<file path="config.mk">
export PLATFORM = ihp-sg13g2
export DESIGN_NAME = matrix_result_printer
export DESIGN_NICKNAME = d
export VERILOG_FILES = /design/src/rtl/project_pkg.sv /design/src/rtl/elem_to_digits.sv /design/src/rtl/matrix_result_printer.sv
export SDC_FILE = /design/constraint.sdc
export NUM_CORES = 2
export LEC_CHECK = 0
export BUFFER_PORTS_ARGS = -buffer_cell sg13g2_buf_2
export CAP_MARGIN = 5
export CORE_AREA = 17 17 428 431
export CTS_CLUSTER_DIAMETER = 50
export DETAILED_ROUTE_END_ITERATION = 6
export DIE_AREA = 0 0 445 448
export HOLD_SLACK_MARGIN = 0.03
export SLEW_MARGIN = 25
export SYNTH_ARGS = -nofsm -noshare
export SYNTH_HDL_FRONTEND = slang
export SYNTH_SLANG_ARGS = --single-unit
export TNS_END_PERCENT = 1
</file>
<file path="constraint.sdc">
create_clock -name clk -period 3.3 [get_ports clk]
set_input_delay 0.33 -clock clk [delete_from_list [all_inputs] [get_ports clk]]
set_output_delay 0.33 -clock clk [all_outputs]
set_load 0.05 [all_outputs]
</file>
<file path="src/rtl/project_pkg.sv">
// Shared types, dimension limits and ASCII constants for the matrix result printer.
package project_pkg;

  localparam int MAX_ROWS = 8;
  localparam int MAX_COLS = 10;
  localparam int ROW_W    = $clog2(MAX_ROWS + 1);
  localparam int COL_W    = $clog2(MAX_COLS + 1);
  localparam int RIDX_W   = $clog2(MAX_ROWS);
  localparam int CIDX_W   = $clog2(MAX_COLS);

  typedef logic signed [7:0] matrix_element_t;
  typedef matrix_element_t [MAX_ROWS-1:0][MAX_COLS-1:0] cells_t;

  typedef struct packed {
    logic [ROW_W-1:0] rows;
    logic [COL_W-1:0] cols;
    cells_t           cells;
    logic             is_valid;
  } matrix_t;

  localparam logic [7:0]  ASCII_CR    = 8'h0D;
  localparam logic [7:0]  ASCII_LF    = 8'h0A;
  localparam logic [7:0]  ASCII_MINUS = 8'h2D;
  localparam logic [7:0]  ASCII_ZERO  = 8'h30;
  localparam logic [23:0] ERR_STR     = 24'h455252;
  localparam int          ERR_LEN     = 3;

  typedef enum logic [3:0] {
    IDLE, SIGN, HUND, TENS, ONES, SEP, CR, LF, ERR_MSG, DONE
  } prn_state_e;

  typedef struct packed {
    prn_state_e st;
    logic [7:0] data;
  } step_t;

  function automatic logic [7:0] ascii_digit(input logic [3:0] d);
    return ASCII_ZERO + {4'd0, d};
  endfunction

  function automatic logic [7:0] err_byte(input logic [1:0] idx);
    case (idx)
      2'd0:    return ERR_STR[23:16];
      2'd1:    return ERR_STR[15:8];
      default: return ERR_STR[7:0];
    endcase
  endfunction

endpackage

</file>
<file path="src/rtl/elem_to_digits.sv">
// Splits a signed 8-bit element into sign, hundreds, tens, ones and a digit count
// using compare-and-subtract stages only.
module elem_to_digits
  import project_pkg::*;
(
  input  logic signed [7:0] elem_i,
  output logic              neg_o,
  output logic [3:0]        hund_o,
  output logic [3:0]        tens_o,
  output logic [3:0]        ones_o,
  output logic [1:0]        ndig_o
);

  logic [7:0] mag_s;
  logic [7:0] r1_s, r2_s, r3_s, r4_s;
  logic [3:0] r5_s;
  logic       h_s, t3_s, t2_s, t1_s, t0_s;

  // Magnitude 0..128 (the -128 case wraps to 8'h80 = 128), then binary-weighted tens stages.
  always_comb begin
    neg_o  = elem_i[7];
    mag_s  = elem_i[7] ? (~elem_i + 8'd1) : elem_i;
    h_s    = (mag_s >= 8'd100);
    r1_s   = h_s ? (mag_s - 8'd100) : mag_s;
    t3_s   = (r1_s >= 8'd80);
    r2_s   = t3_s ? (r1_s - 8'd80) : r1_s;
    t2_s   = (r2_s >= 8'd40);
    r3_s   = t2_s ? (r2_s - 8'd40) : r2_s;
    t1_s   = (r3_s >= 8'd20);
    r4_s   = t1_s ? (r3_s - 8'd20) : r3_s;
    t0_s   = (r4_s >= 8'd10);
    r5_s   = t0_s ? 4'(r4_s - 8'd10) : r4_s[3:0];
    hund_o = {3'd0, h_s};
    tens_o = {t3_s, t2_s, t1_s, t0_s};
    ones_o = r5_s;
    ndig_o = h_s ? 2'd3 : ((tens_o != 4'd0) ? 2'd2 : 2'd1);
  end

endmodule

</file>
<file path="src/rtl/matrix_result_printer.sv">
// Streams a snapshotted matrix as ASCII signed decimal rows (or "ERR") over a
// valid/ready byte interface, one byte per cycle when not stalled.
module matrix_result_printer
  import project_pkg::*;
#(
  parameter logic [7:0] SEP_CHAR = 8'h20
) (
  input  logic       clk,
  input  logic       rst_n,
  input  logic       start,
  input  matrix_t    result_matrix,
  input  logic       error_flag,
  output logic [7:0] tx_data,
  output logic       tx_valid,
  input  logic       tx_ready,
  output logic       busy,
  output logic       done
);

  prn_state_e        state_q, state_d;
  logic [7:0]        tx_data_q, tx_data_d;
  logic              tx_valid_q, tx_valid_d;
  logic              busy_q, busy_d;
  logic              done_q, done_d;
  logic [RIDX_W-1:0] row_q, row_d;
  logic [CIDX_W-1:0] col_q, col_d;
  logic [ROW_W-1:0]  rows_q;
  logic [COL_W-1:0]  cols_q;
  cells_t            cells_q;
  logic              err_q;
  logic              neg_q;
  logic [3:0]        hund_q, tens_q, ones_q;
  logic [1:0]        ndig_q;

  logic              ld_snap_s, ld_dig_s, xfer_s, last_col_s, last_row_s;
  logic [ROW_W-1:0]  rows_in_s;
  logic [COL_W-1:0]  cols_in_s;
  logic [RIDX_W-1:0] nrow_s;
  logic [CIDX_W-1:0] ncol_s;
  matrix_element_t   nxt_elem_s;
  logic              nd_neg_s;
  logic [3:0]        nd_hund_s, nd_tens_s, nd_ones_s;
  logic [1:0]        nd_ndig_s;
  step_t             nstep_s, cstep_s;

  // First byte of an element: sign if negative, otherwise its leading digit.
  function automatic step_t first_step(input logic neg, input logic [1:0] ndig,
                                       input logic [3:0] h, input logic [3:0] t,
                                       input logic [3:0] o);
    step_t s;
    if (neg) begin
      s = '{st: SIGN, data: ASCII_MINUS};
    end else if (ndig == 2'd3) begin
      s = '{st: HUND, data: ascii_digit(h)};
    end else if (ndig == 2'd2) begin
      s = '{st: TENS, data: ascii_digit(t)};
    end else begin
      s = '{st: ONES, data: ascii_digit(o)};
    end
    return s;
  endfunction

  assign rows_in_s  = (result_matrix.rows > ROW_W'(MAX_ROWS)) ? ROW_W'(MAX_ROWS) : result_matrix.rows;
  assign cols_in_s  = (result_matrix.cols > COL_W'(MAX_COLS)) ? COL_W'(MAX_COLS) : result_matrix.cols;
  assign xfer_s     = tx_valid_q & tx_ready;
  assign last_col_s = (COL_W'(col_q) == cols_q - COL_W'(1));
  assign last_row_s = (ROW_W'(row_q) == rows_q - ROW_W'(1));

  // Element whose first byte is produced next: after SEP it is the next column,
  // after LF the first column of the next row, from IDLE the live input cell 0,0.
  always_comb begin
    if (state_q == SEP) begin
      nrow_s = row_q;
      ncol_s = col_q + CIDX_W'(1);
    end else begin
      nrow_s = row_q + RIDX_W'(1);
      ncol_s = '0;
    end
    nxt_elem_s = (state_q == IDLE) ? result_matrix.cells[0][0] : cells_q[nrow_s][ncol_s];
  end

  elem_to_digits u_digits (
    .elem_i (nxt_elem_s),
    .neg_o  (nd_neg_s),
    .hund_o (nd_hund_s),
    .tens_o (nd_tens_s),
    .ones_o (nd_ones_s),
    .ndig_o (nd_ndig_s)
  );

  assign nstep_s = first_step(nd_neg_s, nd_ndig_s, nd_hund_s, nd_tens_s, nd_ones_s);
  assign cstep_s = first_step(1'b0, ndig_q, hund_q, tens_q, ones_q);

  // Next-state logic: every byte state holds until its byte transfers.
  always_comb begin
    state_d    = state_q;
    tx_data_d  = tx_data_q;
    tx_valid_d = tx_valid_q;
    busy_d     = busy_q;
    done_d     = 1'b0;
    row_d      = row_q;
    col_d      = col_q;
    ld_snap_s  = 1'b0;
    ld_dig_s   = 1'b0;
    case (state_q)
      IDLE: begin
        if (start) begin
          ld_snap_s = 1'b1;
          row_d     = '0;
          col_d     = '0;
          if (error_flag || !result_matrix.is_valid) begin
            state_d    = ERR_MSG;
            tx_data_d  = err_byte(2'd0);
            tx_valid_d = 1'b1;
            busy_d     = 1'b1;
          end else if (rows_in_s == '0 || cols_in_s == '0) begin
            state_d    = DONE;
            done_d     = 1'b1;
            busy_d     = 1'b0;
            tx_valid_d = 1'b0;
          end else begin
            state_d    = nstep_s.st;
            tx_data_d  = nstep_s.data;
            tx_valid_d = 1'b1;
            busy_d     = 1'b1;
            ld_dig_s   = 1'b1;
          end
        end else begin
          tx_valid_d = 1'b0;
          busy_d     = 1'b0;
        end
      end
      SIGN: begin
        if (xfer_s) begin
          state_d   = cstep_s.st;
          tx_data_d = cstep_s.data;
        end else begin
          state_d = SIGN;
        end
      end
      HUND: begin
        if (xfer_s) begin
          state_d   = TENS;
          tx_data_d = ascii_digit(tens_q);
        end else begin
          state_d = HUND;
        end
      end
      TENS: begin
        if (xfer_s) begin
          state_d   = ONES;
          tx_data_d = ascii_digit(ones_q);
        end else begin
          state_d = TENS;
        end
      end
      ONES: begin
        if (xfer_s && last_col_s) begin
          state_d   = CR;
          tx_data_d = ASCII_CR;
        end else if (xfer_s) begin
          state_d   = SEP;
          tx_data_d = SEP_CHAR;
        end else begin
          state_d = ONES;
        end
      end
      SEP: begin
        if (xfer_s) begin
          col_d     = col_q + CIDX_W'(1);
          state_d   = nstep_s.st;
          tx_data_d = nstep_s.data;
          ld_dig_s  = 1'b1;
        end else begin
          state_d = SEP;
        end
      end
      CR: begin
        if (xfer_s) begin
          state_d   = LF;
          tx_data_d = ASCII_LF;
        end else begin
          state_d = CR;
        end
      end
      LF: begin
        if (xfer_s && (err_q || last_row_s)) begin
          state_d    = DONE;
          tx_data_d  = 8'h00;
          tx_valid_d = 1'b0;
          busy_d     = 1'b0;
          done_d     = 1'b1;
        end else if (xfer_s) begin
          row_d     = row_q + RIDX_W'(1);
          col_d     = '0;
          state_d   = nstep_s.st;
          tx_data_d = nstep_s.data;
          ld_dig_s  = 1'b1;
        end else begin
          state_d = LF;
        end
      end
      // col_q doubles as the index into "ERR"; it is idle on this path.
      ERR_MSG: begin
        if (xfer_s && (col_q == CIDX_W'(ERR_LEN - 1))) begin
          state_d   = CR;
          tx_data_d = ASCII_CR;
          col_d     = '0;
        end else if (xfer_s) begin
          col_d     = col_q + CIDX_W'(1);
          tx_data_d = err_byte(col_q[1:0] + 2'd1);
        end else begin
          state_d = ERR_MSG;
        end
      end
      DONE: begin
        state_d    = IDLE;
        busy_d     = 1'b0;
        tx_valid_d = 1'b0;
      end
      default: begin
        state_d    = IDLE;
        tx_data_d  = 8'h00;
        tx_valid_d = 1'b0;
        busy_d     = 1'b0;
      end
    endcase
  end

  // State, output, counter, snapshot and digit registers.
  always_ff @(posedge clk or negedge rst_n) begin
    if (!rst_n) begin
      state_q    <= IDLE;
      tx_data_q  <= 8'h00;
      tx_valid_q <= 1'b0;
      busy_q     <= 1'b0;
      done_q     <= 1'b0;
      row_q      <= '0;
      col_q      <= '0;
      rows_q     <= '0;
      cols_q     <= '0;
      cells_q    <= '0;
      err_q      <= 1'b0;
      neg_q      <= 1'b0;
      hund_q     <= 4'd0;
      tens_q     <= 4'd0;
      ones_q     <= 4'd0;
      ndig_q     <= 2'd0;
    end else begin
      state_q    <= state_d;
      tx_data_q  <= tx_data_d;
      tx_valid_q <= tx_valid_d;
      busy_q     <= busy_d;
      done_q     <= done_d;
      row_q      <= row_d;
      col_q      <= col_d;
      if (ld_snap_s) begin
        rows_q  <= rows_in_s;
        cols_q  <= cols_in_s;
        cells_q <= result_matrix.cells;
        err_q   <= error_flag | ~result_matrix.is_valid;
      end
      if (ld_dig_s) begin
        neg_q  <= nd_neg_s;
        hund_q <= nd_hund_s;
        tens_q <= nd_tens_s;
        ones_q <= nd_ones_s;
        ndig_q <= nd_ndig_s;
      end
    end
  end

  assign tx_data  = tx_data_q;
  assign tx_valid = tx_valid_q;
  assign busy     = busy_q;
  assign done     = done_q;

endmodule

</file>
# [Yosys cells after proc, flatten, opt, wreduce, memory -nomap -nowiden]
# Cells that the tools add are included.
[classes] addsub=17 order_cmp=9 eq_ne=28 muxes=79 n_bitwise=6 reduce_logical=20
[op_table] cell="80-bit binary-select mux with 3-bit select" n=1
[op_table] cell="8-bit 2-to-1 mux" n=20
[op_table] cell="80-bit 2-to-1 mux" n=1
[op_table] cell="8-bit case mux with 10 select lines" n=1
[op_table] cell="4-bit 2-to-1 mux" n=18
[op_table] cell="11-bit 2-to-1 mux" n=5
[op_table] cell="4-bit case mux with 9 select lines" n=1
[op_table] cell="8-bit binary-select mux with 4-bit select" n=1
[op_table] cell="6-bit by 4-bit adder with 7-bit output, first input constant" n=4
[op_table] cell="1-bit 2-to-1 mux" n=17
[op_table] cell="4-bit by 3-bit equality test with 1-bit output, second input constant" n=4
[op_table] cell="8-bit by 7-bit >= comparator with 1-bit output, second input constant" n=2
[op_table] cell="2-bit inequality test, second input constant" n=8
[op_table] cell="4-bit case mux with 4 select lines" n=1
[op_table] cell="8-bit by 7-bit subtractor with 8-bit output, second input constant" n=2
[op_table] cell="3-bit 2-to-1 mux" n=5
[op_table] cell="6-bit by 1-bit adder with 7-bit output, first input constant" n=2
[op_table] cell="4-bit by 2-bit equality test with 1-bit output, second input constant" n=3
[op_table] cell="4-bit zero test" n=3
[op_table] cell="3-bit inequality test, second input constant" n=4
[op_table] cell="9-bit AND reduction" n=1
[op_table] cell="8-bit by 1-bit adder with 8-bit output, second input constant" n=1
[op_table] cell="2-bit equality test, second input constant" n=4
[op_table] cell="4-bit equality test, second input constant" n=2
[op_table] cell="34 further kinds" n=48
[word_totals] register_bits=681 input_bits=654 out_inout_bits=11 elab_cells=252

# [Longest topological paths before layout]
[depth] word_depth=30 mapped_depth=27 mapped_depth_nobuf=17

# [Hierarchy]
# From an unflattened synthesis, not the netlist that was laid out.
[unflattened] cells_unflattened=3118 area_unflattened_um2=66144.1
[by_module_without_submodules] mod="matrix_result_printer" n_inst=1 cells_each=2933 area_per_inst_um2=64328.2
[by_module_without_submodules] mod="elem_to_digits" n_inst=1 cells_each=185 area_per_inst_um2=1816.0

# [Worst setup path before layout]
# No wires, ideal clock.
[synth_timing] path_kind="register to register" from="register state_q[2]" to="register state_q[1]" arrival_ps=2813 slack_ps=361 stages_incl_launch_ff=26 path_buffers=8 cell_sequence="dfrbpq_1 -> buf_8 -> nor2b_2 -> buf_8 -> buf_16 -> nand2_2 -> buf_8 -> buf_8 -> mux4_1 -> a221oi_1 -> a221oi_1 -> nand4_1 -> a221oi_1 -> buf_2 -> nand2b_2 -> buf_8 -> nor4_1 -> a221oi_1 -> a221oi_1 -> xor2_1 -> nor2_1 -> nand3b_1 -> buf_4 -> a21o_1 -> a221oi_1 -> o21ai_1"
[synth_between] elab_chain_len=30
[synth_lines] item="start: declaration" line="matrix_result_printer.sv:20" source="prn_state_e state_q, state_d;"
[synth_lines] item="start signal: assignment" line="matrix_result_printer.sv:250" source="state_q <= state_d;"
[synth_lines] item="4-bit by 3-bit equality test with 1-bit output" line="matrix_result_printer.sv:72, matrix_result_printer.sv:105"
[synth_lines] item="3-bit 2-to-1 mux" line="matrix_result_printer.sv:72" source="if (state_q == SEP) begin"
[synth_lines] item="80-bit binary-select mux with 3-bit select" line="matrix_result_printer.sv:79" source="nxt_elem_s = (state_q == IDLE) ? result_matrix.cells[0][0] : cells_q[nrow_s][ncol_s];"
[synth_lines] item="80-bit 2-to-1 mux (not written as such)" line="matrix_result_printer.sv:79"
[synth_lines] item="8-bit binary-select mux with 4-bit select" line="matrix_result_printer.sv:79"
[synth_lines] item="8-bit 2-to-1 mux (not written as such)" line="matrix_result_printer.sv:79"
[synth_lines] item="8-bit 2-to-1 mux" line="matrix_result_printer.sv:79"
[synth_lines] item="8-bit NOT" line="elem_to_digits.sv:22" source="mag_s = elem_i[7] ? (~elem_i + 8'd1) : elem_i;"
[synth_lines] item="(+14 left out)"
[synth_lines] item="2-bit equality test" line="matrix_result_printer.sv:55" source="end else if (ndig == 2'd2) begin"
[synth_lines] item="11-bit 2-to-1 mux" line="matrix_result_printer.sv:55"
[synth_lines] item="11-bit 2-to-1 mux" line="matrix_result_printer.sv:53" source="end else if (ndig == 2'd3) begin"
[synth_lines] item="11-bit 2-to-1 mux" line="matrix_result_printer.sv:51" source="if (neg) begin"
[synth_lines] item="4-bit 2-to-1 mux" line="matrix_result_printer.sv:116" source="end else if (rows_in_s == '0 || cols_in_s == '0) begin"
[synth_lines] item="4-bit 2-to-1 mux" line="matrix_result_printer.sv:111" source="if (error_flag || !result_matrix.is_valid) begin"
[synth_lines] item="4-bit 2-to-1 mux" line="matrix_result_printer.sv:107" source="if (start) begin"
[synth_lines] item="4-bit case mux with 9 select lines" line="matrix_result_printer.sv:105" source="case (state_q)"
# Parallel ways exist; a longest one is shown, timed or not. The select of a mux whose other input is x is not followed.
# A chain may end at the register's enable or synchronous reset.

# [Worst setup path after layout]
[layout_timing] from="register state_q[1]" to="register ones_q[1]"
[layout_between] elab_chain_len=20
[layout_lines] item="4-bit by 3-bit equality test with 1-bit output" line="matrix_result_printer.sv:72, matrix_result_printer.sv:105"
[layout_lines] item="3-bit 2-to-1 mux" line="matrix_result_printer.sv:72"
[layout_lines] item="80-bit binary-select mux with 3-bit select" line="matrix_result_printer.sv:79"
[layout_lines] item="80-bit 2-to-1 mux (not written as such)" line="matrix_result_printer.sv:79"
[layout_lines] item="8-bit binary-select mux with 4-bit select" line="matrix_result_printer.sv:79"
[layout_lines] item="8-bit 2-to-1 mux (not written as such)" line="matrix_result_printer.sv:79"
[layout_lines] item="8-bit 2-to-1 mux" line="matrix_result_printer.sv:79"
[layout_lines] item="8-bit NOT" line="elem_to_digits.sv:22"
[layout_lines] item="(+4 left out)"
[layout_lines] item="8-bit by 7-bit subtractor with 8-bit output or 8-bit by 7-bit >= comparator with 1-bit output (tied branches)" line="elem_to_digits.sv:26, elem_to_digits.sv:25"
[layout_lines] item="8-bit 2-to-1 mux" line="elem_to_digits.sv:26" source="r2_s = t3_s ? (r1_s - 8'd80) : r1_s;"
[layout_lines] item="8-bit by 6-bit subtractor with 8-bit output or 8-bit by 6-bit >= comparator with 1-bit output (tied branches)" line="elem_to_digits.sv:28, elem_to_digits.sv:27"
[layout_lines] item="8-bit 2-to-1 mux" line="elem_to_digits.sv:28" source="r3_s = t2_s ? (r2_s - 8'd40) : r2_s;"
[layout_lines] item="8-bit by 5-bit subtractor with 8-bit output or 8-bit by 5-bit >= comparator with 1-bit output (tied branches)" line="elem_to_digits.sv:30, elem_to_digits.sv:29"
[layout_lines] item="8-bit 2-to-1 mux" line="elem_to_digits.sv:30" source="r4_s = t1_s ? (r3_s - 8'd20) : r3_s;"
[layout_lines] item="8-bit by 4-bit >= comparator with 1-bit output or 4-bit subtractor (tied branches)" line="elem_to_digits.sv:31, elem_to_digits.sv:32"
[layout_lines] item="4-bit 2-to-1 mux" line="elem_to_digits.sv:32" source="r5_s = t0_s ? 4'(r4_s - 8'd10) : r4_s[3:0];"
[layout_lines] item="end signal: assignment" line="matrix_result_printer.sv:267" source="ones_q <= nd_ones_s;"
[layout_lines] item="end: declaration" line="matrix_result_printer.sv:32" source="logic [3:0] hund_q, tens_q, ones_q;"
# Parallel ways exist; a longest one is shown, timed or not. The select of a mux whose other input is x is not followed.

==> results by group <==
Drt
  – Detailed-route DRC error count: 0
  – First DRT Iteration DRCs: around 2600
  – Wire length per cell: approximately 45 um
  – Via count: 30834
  – Total Wirelength: approximately 200000 um
  – First drt pass iteration count: 7
  – Avg Vias per Cell: roughly 6.9
  – DRT antenna net count: 0

Min path
  – WHS Path Cells: 2
  – Tightest Hold Check Type: primary input to flop

CTS
  – Worst-path clk slew: about 20 ps
  – CTS tree: built
  – Latest clock arrival within the worst-skew pair: 370 ps
  – Clk root buf: buf_16
  – Clock buffer depth: 3
  – H-tree depth: 4
  – Num CTS Buffers: between 100 and 150
  – Sinks on Clock Net: 681

Yosys
  – Synth cell types: 39
  – Yosys warnings: 1
  – Register bit total from synthesis: slightly below 700
  – Synthesized area: between 0.06 and 0.07 mm^2
  – Syn avg cell area: around 21 um^2
  – Post-Synthesis Cells: ~3200
  – Main flop type after synthesis: dfrbpq_1
  – Seq/Total Area, Yosys: 0.498
  – Syn nets: 3824

Die
  – I/O Pins: between 600 and 700
  – # rows: 109
  – Die area: approximately 0.20 mm^2
  – Area of the core: between 0.15 and 0.2 mm^2
  – TAP cells: 0
  – Die Span X: approximately 450 um
  – Initial core utilization: 0.396
  – Die height: around 450 um

Layout
  – Share of cells above drive strength 1: 0.261
  – # fillers: around 9300
  – Multi-input logic area: 0.0296 mm^2
  – Most common cell after layout, fill and taps aside: buf_2
  – Final nets: roughly 5000
  – Register area: about 0.033 mm^2
  – Area growth syn-to-layout: 24.6%
  – Commonest cells after routing, fill and taps aside: buf_2, mux2_1, dfrbpq_1, buf_1, o21ai_1

STA
  – RSZ-0062 raised after global routing: yes
  – Clock Skew: ~21 ps
  – Crit share post-route: 1.02
  – Setup TNS: -225 ps
  – Max-fanout violation count: 1
  – Achievable frequency: about 300 MHz
  – Max-slew violations: 0
  – Period minus WS final: 3350 ps
  – Final setup violation count: 9
  – Number of hold violations in the final report: 0
  – Hold WS: 146 ps
  – Slew Limit Headroom: 0.816
  – Final Worst Setup Slack: -52.2 ps
  – Worst-margin pin slew: around 460 ps

Place
  – GPL Wtd Cong: between 0.6 and 0.7
  – Post-DP HPWL: 169000 um
  – IO buf count: 664
  – Worst setup slack after placement: -115 ps

Worst setup path
  – Crit path buf inv count: 8
  – Arr. time, crit path: approximately 3600 ps
  – Crit path max fanout: 8
  – Setup CP Type: flop to flop
  – Stages on the worst setup path: 25
  – Req. time, crit path: between 3000 and 4000 ps
  – Most frequent CP cell: buf_1
  – Largest delay share family, worst path: compound AO/OA/AOI/OAI gates
  – Worst Reg2Reg Path Length in Cells: 25
  – CP peak stage delay: roughly 190 ps
  – Slowest CP cell: dfrbpq_2
  – CP Capture Type: flop
  – CP Launch Type: flop

Pwr
  – VDD IR max: approximately 13 mV
  – P per Cell Area: between 200 and 300 mW/mm^2
  – LEAKAGE: 5990 nW

GRT
  – GRT Total Usage: 0.126
  – Pin count of the biggest net entering global routing: 17
  – Global route total overflow: 0
  – Vias in the first global route: 31753
  – First-pass GRT wire length: roughly 280000 um
  – Initial antenna violation count: 6

Job
  – Max-cap violations: 0

Status
  – Failing checks: fanout limit, setup timing
  – Status: complete, but fails checks
-- through the flow --
step	cell area [um^2]	instances	utilization	power (W)
2_1_floorplan	67000	3170	-	0.0113
3_3_place_gp	75400	4229	0.446	0.0117
3_5_place_dp	75400	4229	0.446	0.0117
4_1_cts	82500	4428	0.488	0.0211
5_1_grt	83400	4478	0.493	0.0214
6_report	83400	4478	0.493	0.0211
-- flip-flops by register name, indices dropped and copies added (netlist names) --
register and cells:
cols_q 4, tx_data 8, col_q 4, busy 1, done 1, rows_q 4
tens_q 4, hund_q 1, row_q 3, cells_q 640, err_q 1, ndig_q 2
state_q 4, ones_q 4
-- synthesized netlist by cell type, types with 9 or more instances --
cell	instances	area, um^2
a21oi_1	125	1130
a221oi_1	93	1350
dfrbpq_1	681	33400
xnor2_1	13	189
and4_1	10	145
mux4_1	65	2480
nor2_1	112	813
buf_2	56	508
buf_1	124	900
buf_8	54	1270
and3_1	20	254
a21o_1	52	660
inv_1	53	288
nand3b_1	10	127
o21ai_1	214	1940
xor2_1	9	131
nor3_1	61	553
mux2_1	802	14600
or2_1	19	172
a22oi_1	62	673
nor4_1	23	250
nor2b_1	36	327
buf_4	69	1000
nand4_1	41	446
and2_1	42	381
nand3_1	75	680
nand2b_1	78	708
nand2_1	121	878
-- per-layer routing --
| metal | track usage | vias to the layer above | routed length, um |
|---|---|---|---|
| Metal3 | 0.214 | 1329 | 93400 |
| Metal1 | - | 14730 | - |
| Metal2 | 0.290 | 14736 | 96200 |
| Metal5 | 0.000255 | - | 480 |
| Metal4 | 0.00854 | 39 | 12300 |
-- where the power goes --
part           internal [W]  switching (W)
sequential           0.0112     0.00000283
clock               0.00649        0.00293
combinational      0.000228       0.000265
total                0.0179        0.00320
-- area by class of cell --
type,count,share of cell area
multi-input cells,2125,0.355
flip-flops and latches,681,0.400
clock inverters,39,0.00341
clock buffers,154,0.0798
inverters,57,0.00381
diodes,1,0.0000653
repair buffers,1421,0.158
-- path summary, 6_finish.rpt --
path	start	endpoint	slack (ps)
worst max register to register	state_q[1]$_DFFE_PN0P_	ones_q[1]$_DFFE_PN0P_	-50
max in group asynchronous	rst_n	cells_q[427]$_DFFE_PN0P_	2000
worst min-delay path	start	err_q$_DFFE_PN0P_	150
min in group asynchronous	rst_n	cells_q[379]$_DFFE_PN0P_	440
worst min register to register	tx_data[7]$_DFFE_PN0P_	tx_data[7]$_DFFE_PN0P_	270
worst max-delay path	state_q[1]$_DFFE_PN0P_	ones_q[1]$_DFFE_PN0P_	-50
-- logic make-up after synthesis --
group	synth area share
mux	0.254
simple gates	0.0930
flops	0.498
compound gates	0.0871
buf+inv	0.0625
xor+xnor	0.00477
-- repair_timing --
action / CTS / global route
pin swaps: 6 / 69
endpoints found under the hold margin: 2 / 8
endpoints found under the setup margin: 13 / 14
resized for setup: 11 / 111
hold buffers: 2 / 8
setup buffers: 4 / 42
Note: power is estimated with default switching activity, not from simulation.
